===== config.mk =====
export PLATFORM = asap7
export DESIGN_NAME = clk_meas
export DESIGN_NICKNAME = d
export VERILOG_FILES = /design/src/rtl/clk_meas_pkg.sv /design/src/rtl/clk_meas_div.sv /design/src/rtl/clk_meas.sv
export SDC_FILE = /design/constraint.sdc
export NUM_CORES = 1
export LEC_CHECK = 0
export ABC_AREA = 1
export BUFFER_PORTS_ARGS = -buffer_cell BUFx2_ASAP7_75t_R
export CAP_MARGIN = 40
export CORE_AREA = 1 1 11.9 12.1
export CORNER = BC
export DETAILED_ROUTE_END_ITERATION = 12
export DIE_AREA = 0 0 12.9 13.1
export HOLD_SLACK_MARGIN = 12.0
export PLACE_DENSITY = 0.8
export REMOVE_ABC_BUFFERS = 1
export SYNTH_ARGS = -nofsm -noshare
export SYNTH_HDL_FRONTEND = slang
export SYNTH_HIERARCHICAL = 1
export SYNTH_MINIMUM_KEEP_SIZE = 0
export SYNTH_SLANG_ARGS = --single-unit
export TNS_END_PERCENT = 30

===== constraint.sdc =====
# times in ps, capacitances in fF
create_clock -name i_clk -period 220 [get_ports i_clk]
set_input_delay 44 -clock i_clk [delete_from_list [all_inputs] [get_ports i_clk]]
set_output_delay 44 -clock i_clk [all_outputs]
set_load 2 [all_outputs]

===== src/rtl/clk_meas_pkg.sv =====
// Shared types and constants for the clk_meas period/duty measurement block.
package clk_meas_pkg;

  typedef enum logic [1:0] {
    IDLE      = 2'd0,
    WAIT_RISE = 2'd1,
    MEAS_HIGH = 2'd2,
    MEAS_LOW  = 2'd3
  } state_t;

  localparam int DUTY_W    = 7;
  localparam int PCT_SCALE = 100;
  localparam int DIV_LAT   = 8;

endpackage


===== src/rtl/clk_meas_div.sv =====
// Restoring divider producing a DUTY_W-bit quotient, one bit per cycle after a load cycle.
// o_done/o_quot are valid during the final iteration so the caller can register them on that edge.
module clk_meas_div
  import clk_meas_pkg::*;
#(
  parameter int DW = 16,
  parameter int NW = DW + DUTY_W
) (
  input  logic              i_clk,
  input  logic              i_rst,
  input  logic              i_start,
  input  logic              i_abort,
  input  logic [NW-1:0]     i_num,
  input  logic [DW-1:0]     i_den,
  output logic              o_busy,
  output logic              o_done,
  output logic [DUTY_W-1:0] o_quot
);

  localparam logic [2:0] LAST_STEP = 3'(DIV_LAT - 2);

  logic [NW-1:0]       r_rem;
  logic [NW-1:0]       r_dsh;
  logic [DUTY_W-2:0]   r_quot;
  logic [2:0]          r_step;
  logic                r_busy;
  logic                w_ge;

  // Quotient is known to be < 2^DUTY_W because high <= period and PCT_SCALE < 128.
  assign w_ge = (r_rem >= r_dsh);

  always_ff @(posedge i_clk or posedge i_rst) begin
    if (i_rst) begin
      r_rem  <= '0;
      r_dsh  <= '0;
      r_quot <= '0;
      r_step <= '0;
      r_busy <= 1'b0;
    end else if (i_abort) begin
      r_busy <= 1'b0;
    end else if (i_start) begin
      r_busy <= 1'b1;
      r_rem  <= i_num;
      r_dsh  <= NW'(i_den) << (DUTY_W - 1);
      r_quot <= '0;
      r_step <= '0;
    end else if (r_busy) begin
      if (w_ge) r_rem <= r_rem - r_dsh;
      r_dsh  <= r_dsh >> 1;
      r_quot <= {r_quot[DUTY_W-3:0], w_ge};
      r_step <= r_step + 3'd1;
      if (r_step == LAST_STEP) r_busy <= 1'b0;
    end
  end

  assign o_busy = r_busy;
  assign o_done = r_busy && (r_step == LAST_STEP) && !i_abort;
  assign o_quot = {r_quot, w_ge};

endmodule


===== src/rtl/clk_meas.sv =====
// Measures high time and period of an asynchronous signal in i_clk cycles.
// Define CLK_MEAS_DUTY_CALC_EN to add the duty-percentage divider (and overrun reporting).
//
// state     | meaning
// IDLE      | disabled, waiting for i_en
// WAIT_RISE | armed, waiting for the opening rising edge
// MEAS_HIGH | counting the high phase
// MEAS_LOW  | counting the low phase; next rise closes the period
module clk_meas
  import clk_meas_pkg::*;
#(
  parameter int CNT_W       = 16,
  parameter int SYNC_STAGES = 2,
  parameter int TIMEOUT_CYC = 1000
) (
  input  logic              i_clk,
  input  logic              i_rst,
  input  logic              i_en,
  input  logic              i_sig_in,
  output logic              o_meas_valid,
  output logic [CNT_W-1:0]  o_period_cnt,
  output logic [CNT_W-1:0]  o_high_cnt,
  output logic [DUTY_W-1:0] o_duty_pct,
  output logic              o_timeout,
  output logic              o_overrun,
  output logic              o_busy
);

  localparam logic [CNT_W-1:0] TO_VAL = CNT_W'(TIMEOUT_CYC);
  localparam logic [CNT_W-1:0] ONE    = CNT_W'(1);

  function automatic logic [CNT_W-1:0] f_sat_inc(input logic [CNT_W-1:0] v);
    return (&v) ? v : v + ONE;
  endfunction

  logic [SYNC_STAGES-1:0] r_sync;
  logic                   r_prev;
  state_t                 r_state;
  logic [CNT_W-1:0]       r_cnt;
  logic [CNT_W-1:0]       r_hold;
  logic [CNT_W-1:0]       r_idle;
  logic [CNT_W-1:0]       r_period;
  logic [CNT_W-1:0]       r_high;
  logic                   r_valid;
  logic                   r_timeout;
  logic                   w_synced;
  logic                   w_rise;
  logic                   w_fall;
  logic                   w_to;

  always_ff @(posedge i_clk or posedge i_rst) begin
    if (i_rst) begin
      r_sync <= '0;
      r_prev <= 1'b0;
    end else begin
      r_sync <= {r_sync[SYNC_STAGES-2:0], i_sig_in};
      r_prev <= r_sync[SYNC_STAGES-1];
    end
  end

  assign w_synced = r_sync[SYNC_STAGES-1];
  assign w_rise   = w_synced & ~r_prev;
  assign w_fall   = ~w_synced & r_prev;
  assign w_to     = (r_idle == TO_VAL);

`ifdef CLK_MEAS_DUTY_CALC_EN
  localparam int NUM_W = CNT_W + DUTY_W;

  logic [CNT_W-1:0]  r_pend_period;
  logic [CNT_W-1:0]  r_pend_high;
  logic [DUTY_W-1:0] r_duty;
  logic              r_overrun;
  logic [NUM_W-1:0]  w_num;
  logic              w_div_start;
  logic              w_div_busy;
  logic              w_div_done;
  logic [DUTY_W-1:0] w_div_quot;

  assign w_num       = NUM_W'(r_hold) * NUM_W'(PCT_SCALE);
  assign w_div_start = i_en && (r_state == MEAS_LOW) && w_rise && !w_div_busy;

  clk_meas_div #(.DW(CNT_W)) u_div (
    .i_clk   (i_clk),
    .i_rst   (i_rst),
    .i_start (w_div_start),
    .i_abort (!i_en),
    .i_num   (w_num),
    .i_den   (r_cnt),
    .o_busy  (w_div_busy),
    .o_done  (w_div_done),
    .o_quot  (w_div_quot)
  );

  assign o_duty_pct = r_duty;
  assign o_overrun  = r_overrun;
`else
  assign o_duty_pct = '0;
  assign o_overrun  = 1'b0;
`endif

  always_ff @(posedge i_clk or posedge i_rst) begin
    if (i_rst) begin
      r_state   <= IDLE;
      r_cnt     <= '0;
      r_hold    <= '0;
      r_idle    <= '0;
      r_period  <= '0;
      r_high    <= '0;
      r_valid   <= 1'b0;
      r_timeout <= 1'b0;
`ifdef CLK_MEAS_DUTY_CALC_EN
      r_pend_period <= '0;
      r_pend_high   <= '0;
      r_duty        <= '0;
      r_overrun     <= 1'b0;
`endif
    end else begin
      r_valid <= 1'b0;
`ifdef CLK_MEAS_DUTY_CALC_EN
      r_overrun <= 1'b0;
      if (w_div_done) begin
        r_period <= r_pend_period;
        r_high   <= r_pend_high;
        r_duty   <= w_div_quot;
        r_valid  <= 1'b1;
      end
`endif
      if (!i_en) begin
        r_state   <= IDLE;
        r_timeout <= 1'b0;
        r_cnt     <= '0;
        r_idle    <= '0;
      end else begin
        case (r_state)
          IDLE: begin
            r_state <= WAIT_RISE;
            r_cnt   <= '0;
            r_idle  <= '0;
          end
          WAIT_RISE: begin
            if (w_rise) begin
              r_cnt   <= ONE;
              r_idle  <= '0;
              r_state <= MEAS_HIGH;
            end else if (w_fall) begin
              r_idle <= '0;
            end else if (w_to) begin
              r_timeout <= 1'b1;
              r_idle    <= '0;
            end else begin
              r_idle <= f_sat_inc(r_idle);
            end
          end
          MEAS_HIGH: begin
            if (w_fall) begin
              r_hold  <= r_cnt;
              r_cnt   <= f_sat_inc(r_cnt);
              r_idle  <= '0;
              r_state <= MEAS_LOW;
            end else if (w_to) begin
              r_timeout <= 1'b1;
              r_idle    <= '0;
              r_cnt     <= '0;
              r_state   <= WAIT_RISE;
            end else begin
              r_cnt  <= f_sat_inc(r_cnt);
              r_idle <= f_sat_inc(r_idle);
            end
          end
          MEAS_LOW: begin
            // A closing rise beats a coincident timeout.
            if (w_rise) begin
`ifdef CLK_MEAS_DUTY_CALC_EN
              if (w_div_busy) begin
                r_overrun <= 1'b1;
              end else begin
                r_pend_period <= r_cnt;
                r_pend_high   <= r_hold;
              end
`else
              r_period <= r_cnt;
              r_high   <= r_hold;
              r_valid  <= 1'b1;
`endif
              r_cnt   <= ONE;
              r_idle  <= '0;
              r_state <= MEAS_HIGH;
            end else if (w_to) begin
              r_timeout <= 1'b1;
              r_idle    <= '0;
              r_cnt     <= '0;
              r_state   <= WAIT_RISE;
            end else begin
              r_cnt  <= f_sat_inc(r_cnt);
              r_idle <= f_sat_inc(r_idle);
            end
          end
          default: r_state <= IDLE;
        endcase
      end
    end
  end

  assign o_meas_valid = r_valid;
  assign o_period_cnt = r_period;
  assign o_high_cnt   = r_high;
  assign o_timeout    = r_timeout;
  assign o_busy       = (r_state != IDLE);

endmodule


=== After elaboration in Yosys (flattened, before gate mapping) ===
Cells that the tools add are included.
Widths: inputs -> output; s select.

* Bits in registers: 87
* Bits of input ports: 4
* Output and inout bits: 43
* Logic and storage cells: 60

* Add/sub/neg operators: 2
* Eq/ne operators: 8
* Multiplexer cells: 29
* Bitwise operators: 4
* Reductions and logical operators: 7

{| class="wikitable"
|+ Operator list
! cell !! count
|-
| $mux 16 || 12
|-
| $pmux 16 s4 || 2
|-
| $add 16x1->16 const B || 2
|-
| $reduce_and 16->1 || 2
|-
| $eq 16x10->1 const B || 1
|-
| $mux 2 || 5
|-
| $ne 3x3->1 const B || 3
|-
| $reduce_and 3->1 || 3
|-
| $mux 1 || 8
|-
| $pmux 2 s4 || 1
|-
| $eq 2x2->1 const B || 2
|-
| $ne 4x1->1 const B || 1
|-
| $pmux 1 s3 || 1
|-
| $and 1x1->1 || 2
|-
| $eq 2x1->1 const B || 1
|-
| $logic_not 2->1 || 1
|-
| $not 1->1 || 2
|-
| $reduce_bool 2->1 || 1
|}

=== Longest topological paths before layout ===
Gate-level depths: netlist of run 1.

* Depth in word-level cells: 7
* Depth in mapped cells: 10

=== Least setup slack after synthesis of run 1 ===
OpenSTA, ideal clock, no wires.

* Path kind: reg2reg
* Start point: register r_idle[12]
* End point: register r_cnt[15]
* Setup time: 15.0 ps
* Arrival time: 182.8 ps
* Data required time: 205.0 ps
* Path slack: 22.2 ps
* Cell stages (with the launch flop): 10
* Buffers on the path: 0
* Clock period less this slack: 197.8 ps
* Cells stage by stage: DFFASRHQNx1 > INVx4 > NOR2x2 > NAND2x2 > NOR2x2 > NAND2x2 > OAI21x1 > AOI21x1 > NOR2x2 > NOR2x2

* Cells in the longest elaborated chain, start to end: 5
* Elaborated cells between the ends (all ways): 6
* Classes of those cells: 1 x eq/ne; 5 x mux

{| class="wikitable"
|+ Ends and longest elaborated chain
! element !! RTL line !! RTL
|-
| start, declared || clk_meas.sv:41 || <nowiki>logic [CNT_W-1:0] r_idle;</nowiki>
|-
| start signal, assigned || clk_meas.sv:151 || <nowiki>r_idle <= f_sat_inc(r_idle);</nowiki>
|-
| start signal, assigned || clk_meas.sv:167 || <nowiki>r_idle <= f_sat_inc(r_idle);</nowiki>
|-
| start signal, assigned || clk_meas.sv:195 || <nowiki>r_idle <= f_sat_inc(r_idle);</nowiki>
|-
| $eq 16x10->1 * || clk_meas.sv:64 || <nowiki>assign w_to = (r_idle == TO_VAL);</nowiki>
|-
| $mux 16 * || clk_meas.sv:160, clk_meas.sv:188 ||
|-
| $mux 16, on equally long branches || clk_meas.sv:172, clk_meas.sv:155 ||
|-
| $pmux 16 s4 * || clk_meas.sv:134 || <nowiki>case (r_state)</nowiki>
|-
| $mux 16 * || clk_meas.sv:128 || <nowiki>if (!i_en) begin</nowiki>
|-
| end signal, assigned || clk_meas.sv:157 || <nowiki>r_cnt <= f_sat_inc(r_cnt);</nowiki>
|-
| end signal, assigned || clk_meas.sv:166 || <nowiki>r_cnt <= f_sat_inc(r_cnt);</nowiki>
|-
| end signal, assigned || clk_meas.sv:194 || <nowiki>r_cnt <= f_sat_inc(r_cnt);</nowiki>
|-
| end, declared || clk_meas.sv:39 || <nowiki>logic [CNT_W-1:0] r_cnt;</nowiki>
|}

Every way passes the cells marked *; elsewhere a longest branch is shown, timed or not.
A chain may end at the register's enable or synchronous reset.

=== Worst setup path in the final report of run 1 ===
* Start point: register r_idle[3]
* End point: register r_idle[8]

* Cells in the longest elaborated chain, start to end: 7
* Elaborated cells between the ends (all ways): 10
* Classes of those cells: 1 x add/sub; 1 x eq/ne; 7 x mux; 1 x reduce/logical

{| class="wikitable"
|+ Ends and longest elaborated chain
! element !! RTL line !! RTL
|-
| $add 16x1->16 or $reduce_and 16->1 (tied branches) || clk_meas.sv:33 || <nowiki>return (&v) ? v : v + ONE;</nowiki>
|-
| $mux 16 || clk_meas.sv:33 ||
|-
| $mux 16 * || clk_meas.sv:147, clk_meas.sv:160, clk_meas.sv:188 ||
|-
| $mux 16 || clk_meas.sv:145 || <nowiki>end else if (w_fall) begin</nowiki>
|-
| $mux 16 || clk_meas.sv:141 || <nowiki>if (w_rise) begin</nowiki>
|-
| $pmux 16 s4 * || clk_meas.sv:134 ||
|-
| $mux 16 * || clk_meas.sv:128 ||
|}

Marks and branches as above.

==> results.toml, run 1 <==
[sta]
finalWorstSetupSlack_ps = 12.3
fin_crit_ps = 208
hold_viol = 0
setup_viol = 0
max_freq_mhz = 4810
finalCritPeriodShare_pct = 94.4
tightest_slew_ps = 109
max_slew_margin_pct = 66.0
rsz0062_at_grt = "false"
skew_ps = 3.21
maxSlewViolCount = 0

[pwr]
ir_worst_vdd_v = 0.0110
power_leakage_nw = 38.8
pwr_density_cell_mw_per_mm2 = 23900

[cts]
ctsLongestPathBuffers = 2
cts_buffers = 9
cts.repair.resized = 0
numClockSinks = 87
clk_pin_slew_worst_paths_ps = 19
insertion_delay_ps = 48
cts_tree = "built"
htreeDepth = 3
cts_root_buf = "BUFx4"

[final_layout]
drive_gt1_share_pct = 25.1
diodes = 0
nets = 641
area_delta_synth_final_pct = 16.3
seq_area_um2 = 33.0
fillCellCount = 622
multi_input_area_um2 = 30.6
finalInstanceArea_um2 = 81.1

[worst_setup_path]
cp.arrival_ps = 243
worstReg2RegStart = "r_idle[3]"
cp_top_family = "simple AND/OR/NAND/NOR gates"
crit_path_top_delay_cell = "DFFASRHQNx1"
cp.required_ps = 255
cp_max_fo = 6
end_kind = "register"
r2r_slack_ps = 12
crit_path_frequent_cell = "NAND2x2"
worstPathCellList = "NOR2x1 > AND2x4 > AND4x2 > NAND2x2 > NAND2x2 > NAND2x1 > NOR2x2"
worst-path-buf-inv = 0
worst-r2r-cell-count = 7
crit_type = "reg2reg"
r2r-end = "r_idle[8]"
critPathLaunchType = "register"
max_stage_delay_ps = 60

[global_routing]
grt_usage_pct = 8.55
grt_pass1_vias = 4200
overflow = 0
grt_max_degree = 52
grt_first_pass_wirelength_um = 1900

[floorplan]
ioPinCount = 47
start_util_pct = 59.5
fp.dieH_um = 13.1
fp.dieW_um = 12.9
coreArea_um2 = 117
rows = 40
dieArea_um2 = 169

[synth]
yosysSeqAreaShare_pct = 47.3
yosysWarnings = 32
synth_top_area_cell = "DFFASRHQNx1"
synth_top_area_share_pct = 47.3
avgSynthCellArea_um2 = 0.141
synth.ff_latch_count = 87
synthesis.area_um2 = 69.7
syn_inst = 495
synth-main-ff-cell = "DFFASRHQNx1"
async_reset_ff_share_pct = 100
synth_top_cells_by_area = "DFFASRHQNx1 47%, NOR2x1 8.7%, NAND2x1 7.0%, INVx1 5.0%, AO21x1 4.6%"
synth.distinct_cells = 34

[routing]
route.detailed.drc = 0
vias = 4289
drt-total-wl_um = 1080
first_pass_iters = 2
wire_per_inst_um = 1.50
ant_nets = 0
viasPerCell = 5.94
drt_iter0_drc = 91

[placed_design]
place_ws_ps = 16.0
hpwl_um = 830
placed_cell_area_um2 = 78.9
gp_congestion = 0.541
port-buffer-count = 38

[flow_run]
maxCapViolations = 0

[status]
status = "finished, final reports clean"

[hold_path]
hp-class = "in2async"
==> cell usage after synthesis, types with 2 or more instances <==
library cell	instances
BUFx2	14
AO21x1	37
INVx1	79
OAI21x1	20
AND2x2	6
NAND2x1	56
DFFASRHQNx1	87
NOR2x1	69
NAND3x1	4
OA21x2	23
AOI21x1	18
AOI211x1	2
NOR2x2	16
OR4x1	4
AND3x1	7
XOR2x1	2
XOR2x2	6
AND2x4	5
BUFx4f	2
NAND2x2	12
INVx2	9
BUFx3	5
==> power by group <==
part           leakage [nW]  internal (mW)  switching, mW
registers              9.55          0.740          0.123
clock network          1.44          0.190          0.196
logic                  27.8          0.343          0.345
==> area by class of cell <==
type	instances	area share [%]
tap	80	2.88
clock buffer	14	2.09
timing repair buffer	60	6.08
sequential	87	40.7
inverter	91	5.25
tie	95	5.13
clock inverter	2	0.180
multi-input combinational	293	37.7
==> cells by family (layout without fill, tap and decap cells) <==
logic type	Yosys count	count (layout)	synth area share, %
AO/OA/AOI/OAI	101	101	15.1
other	2	95	0.125
AND/OR/NAND/NOR	183	183	26.7
XOR/XNOR	9	9	2.11
buffers and inverters	113	167	8.72
flip-flops	87	87	47.3
==> how the worst max path moves through the flow <==
stage               start       endpoint  cells past startpoint  slack (ps)
6_report        r_idle[3]      r_idle[8]                      7          12
4_1_cts         r_idle[3]      r_idle[8]                      7          13
3_5_place_dp    r_idle[3]      r_idle[8]                      7          16
3_3_place_gp    r_idle[3]      r_idle[8]                      7          19
2_1_floorplan  r_state[0]  o_high_cnt[0]                      5         -84
5_1_grt         r_idle[3]      r_idle[8]                      7           8
==> state kept, by name, indices dropped and copies added (netlist names) <==
name,count
o_period_cnt,16
r_state,2
o_timeout,1
r_idle,16
o_meas_valid,1
o_high_cnt,16
r_sync,2
r_hold,16
r_cnt,16
r_prev,1
==> cells in the final DEF (no fill, tap or decap), types with 2 or more instances in the layout <==
cell / n
AND2x2: 6
AND2x4: 5
AND3x1: 7
AO21x1: 37
AOI211x1: 2
AOI21x1: 18
BUFx2: 43
BUFx3: 13
BUFx4: 9
BUFx6f: 5
BUFx8: 4
DFFASRHQNx1: 87
INVx1: 78
INVx2: 10
INVx3: 3
NAND2x1: 56
NAND2x2: 12
NAND3x1: 4
NOR2x1: 69
NOR2x2: 16
OA21x2: 23
OAI21x1: 20
OR4x1: 4
TIEHIx1: 87
TIELOx1: 8
XOR2x1: 2
XOR2x2: 6
==> routing by layer <==
metal  GRT usage, %  vias up  wire length, um
M1                -     1684                -
M2             19.5     2419              433
M3             17.4      155              543
M4             2.61       31               76
M5             2.61        0               26
M6                0        0                0
M7                0        -                0
==> worst register-to-register path: cells and delay by family, from the launching register on <==
kind             cells  stage delay [ps]
and+or+nand+nor      7              135
DFF                  1               60
==> what timing repair did <==
item | 4_1_cts | 5_1_grt
endpoints found under the hold margin | 13 | 0
setup buffers | 0 | 0
hold buffers | 4 | 0
==> metrics by stage <==
stage	util, %	hold slack (ps)	TNS, ps	cells	power [mW]
floorplan	-	30.8	-1643	566	1.37
global placement	67.3	31.0	0	702	1.56
detailed placement	67.3	32.0	0	702	1.57
CTS	69.2	13.3	0	722	1.95
global route	69.2	12.2	0	722	2.01
finish	69.2	13.4	0	722	1.94
No activity file was read; power rests on OpenSTA's default activity.
==> run 2, diff against run 1 <==
--- a/config.mk
+++ b/config.mk
@@ -8,16 +8,14 @@
 export ABC_AREA = 1
 export BUFFER_PORTS_ARGS = -buffer_cell BUFx2_ASAP7_75t_R
 export CAP_MARGIN = 40
-export CORE_AREA = 1 1 11.9 12.1
+export CORE_AREA = 1 1 8.8 16.6
 export CORNER = BC
 export DETAILED_ROUTE_END_ITERATION = 12
-export DIE_AREA = 0 0 12.9 13.1
+export DIE_AREA = 0 0 9.8 17.6
 export HOLD_SLACK_MARGIN = 12.0
-export PLACE_DENSITY = 0.8
+export PLACE_DENSITY = 0.79
 export REMOVE_ABC_BUFFERS = 1
 export SYNTH_ARGS = -nofsm -noshare
 export SYNTH_HDL_FRONTEND = slang
-export SYNTH_HIERARCHICAL = 1
-export SYNTH_MINIMUM_KEEP_SIZE = 0
 export SYNTH_SLANG_ARGS = --single-unit
 export TNS_END_PERCENT = 30
==> run 2 against run 1 <==
Effect of this change:
- area after synthesis unchanged
- non-clock buffer count increased by 4
- sequential power barely moved
- wire length grew 6.1%
- clock skew up 0.52 ps
- core utilization grew 0.13 points
- count of clock-buffer cells in the layout shrank 4
- clock power down 15%
- sequential share of layout area is 0.63 points lower
- first-iteration DRC count down 5.5%
- worst hold slack improved by 2.8 ps
- critical path type unchanged
- critical endpoint is now r_cnt[4]
- largest power group unchanged
- highest routed layer unchanged
==> results.toml, run 2 <==
[cts]
cts_buffers = 9
clk_pin_slew_worst_paths_ps = 21
insertion_delay_ps = 49
cts_root_buf = "BUFx4"
cts_tree = "built"
cts.repair.resized = 0
htreeDepth = 3
numClockSinks = 87
ctsLongestPathBuffers = 2

[final_layout]
fillCellCount = 649
finalInstanceArea_um2 = 82.3
nets = 645
area_delta_synth_final_pct = 18.1
diodes = 0
drive_gt1_share_pct = 25.4
multi_input_area_um2 = 30.6
seq_area_um2 = 33.0
fin_cells = 759
final_cell_mix = "87 x DFFASRHQNx1, 87 x TIEHIx1, 78 x INVx1"

[synth]
synthesis.area_um2 = 69.7
synth.ff_latch_count = 87
synthMostInstantiatedCell = "DFFASRHQNx1"
synthTopCellsByCount = "87 x DFFASRHQNx1, 79 x INVx1, 69 x NOR2x1, 56 x NAND2x1, 37 x AO21x1"
synth_top_area_cell = "DFFASRHQNx1"
synth_top_area_share_pct = 47.3
synth_top_cells_by_area = "DFFASRHQNx1 47%, NOR2x1 8.7%, NAND2x1 7.0%, INVx1 5.0%, AO21x1 4.6%"
yosysWarnings = 1
async_reset_ff_share_pct = 100
yosysSeqAreaShare_pct = 47.3
syn_inst = 495
synth-main-ff-cell = "DFFASRHQNx1"
synth.distinct_cells = 34
avgSynthCellArea_um2 = 0.141

[worst_setup_path]
end_kind = "register"
cp_max_fo = 6
critPathLaunchType = "register"
cp.arrival_ps = 244
cp.required_ps = 254
crit_type = "reg2reg"
worst-r2r-cell-count = 8

[status]
status = "finished, final reports clean"

[hold_path]
whs_path_depth = 3
hp-class = "in2reg"

[sta]
setup_viol = 0
fin_crit_ps = 210
max_slew_margin_pct = 73.2
max_freq_mhz = 4770
maxSlewViolCount = 0
tightest_slew_ps = 85.9
finalCritPeriodShare_pct = 95.4
skew_ps = 3.73
finalWorstSetupSlack_ps = 10.2
rsz0062_at_grt = "false"
hold_slack_ps = 16.3
hold_viol = 0

[floorplan]
start_util_pct = 58.7
rows = 57
fp.dieH_um = 17.6
dieArea_um2 = 172
fp.dieW_um = 9.80
ioPinCount = 47
coreArea_um2 = 119

[global_routing]
overflow = 0
grt_usage_pct = 8.63
grt_max_degree = 34
grt_first_pass_wirelength_um = 1930
grt_pass1_vias = 4326

[flow_run]
maxCapViolations = 0

[routing]
ant_nets = 0
viasPerCell = 5.61
vias = 4257
route.detailed.drc = 0
wire_per_inst_um = 1.51
drt_iter0_drc = 86
first_pass_iters = 2
drt-total-wl_um = 1150

[pwr]
power_leakage_nw = 39.4
pwr_density_cell_mw_per_mm2 = 22800
ir_worst_vdd_v = 0.00677

[placed_design]
placed_cell_area_um2 = 80.6
place_ws_ps = 15.2
gp_congestion = 0.523
hpwl_um = 912
port-buffer-count = 38
dp_cells = 740
run 2: final timing paths:
kind / from / endpoint / slack [ps]
hold / removal: i_sig_in / r_sync[0] / 16
setup / recovery: r_idle[8] / r_cnt[4] / 10
max in group asynchronous: i_rst / r_hold[5] / 134
setup reg to reg: r_idle[8] / r_cnt[4] / 10
hold reg to reg: r_sync[0] / r_sync[1] / 32
min in group asynchronous: i_rst / r_prev / 19
run 2: critical path, stage by stage (launching register included):
cell         delay [ps]
DFFASRHQNx1          52
NOR2x1               21
NAND2x2              15
NOR2x2               11
NAND2x2              11
OAI21x1               9
AOI21x1              28
NOR2x2               34
NOR2x2               11
run 2: timing repair:
action                                 CTS  global route
endpoints found under the hold margin   18             0
setup buffers                            0             0
hold buffers                             4             0
run 2: final cells by class:
type / count / share of cell area (%)
Multi-Input combinational cell: 293 / 37.1
Sequential cell: 87 / 40.1
Clock inverter: 5 / 0.514
Inverter: 91 / 5.17
Tap cell: 114 / 4.04
Clock buffer: 10 / 1.20
Tie cell: 95 / 5.05
Timing Repair Buffer: 64 / 6.84
run 2: cell families after synthesis:
logic type      Yosys count  share of synthesized area [%]
xor+xnor                  9                           2.11
compound gates          101                           15.1
flops                    87                           47.3
other cells               2                          0.125
simple gates            183                           26.7
buf+inv                 113                           8.72
run 2: power by group:
part | internal (mW) | switching (mW) | leakage (nW)
Combinational | 0.345 | 0.349 | 28.8
Sequential | 0.739 | 0.121 | 9.55
Clock | 0.118 | 0.209 | 1.04
run 2: stage by stage:
stage | util, % | setup TNS, ps | total power [mW]
after CTS | 69.3 | 0 | 1.89
after global routing | 69.3 | 0 | 1.94
final | 69.3 | 0 | 1.88
after global placement | 67.8 | 0 | 1.56
after floorplan | - | -1643 | 1.37
after detailed placement | 67.8 | 0 | 1.57
run 2: per-layer routing:
metal / up-vias / wire length, um / track usage, %
M7: - / 0 / 0
M2: 2358 / 350 / 14.9
M3: 154 / 696 / 21.5
M4: 53 / 51 / 1.84
M5: 0 / 48 / 3.22
M6: 0 / 0 / 0
M1: 1692 / - / -
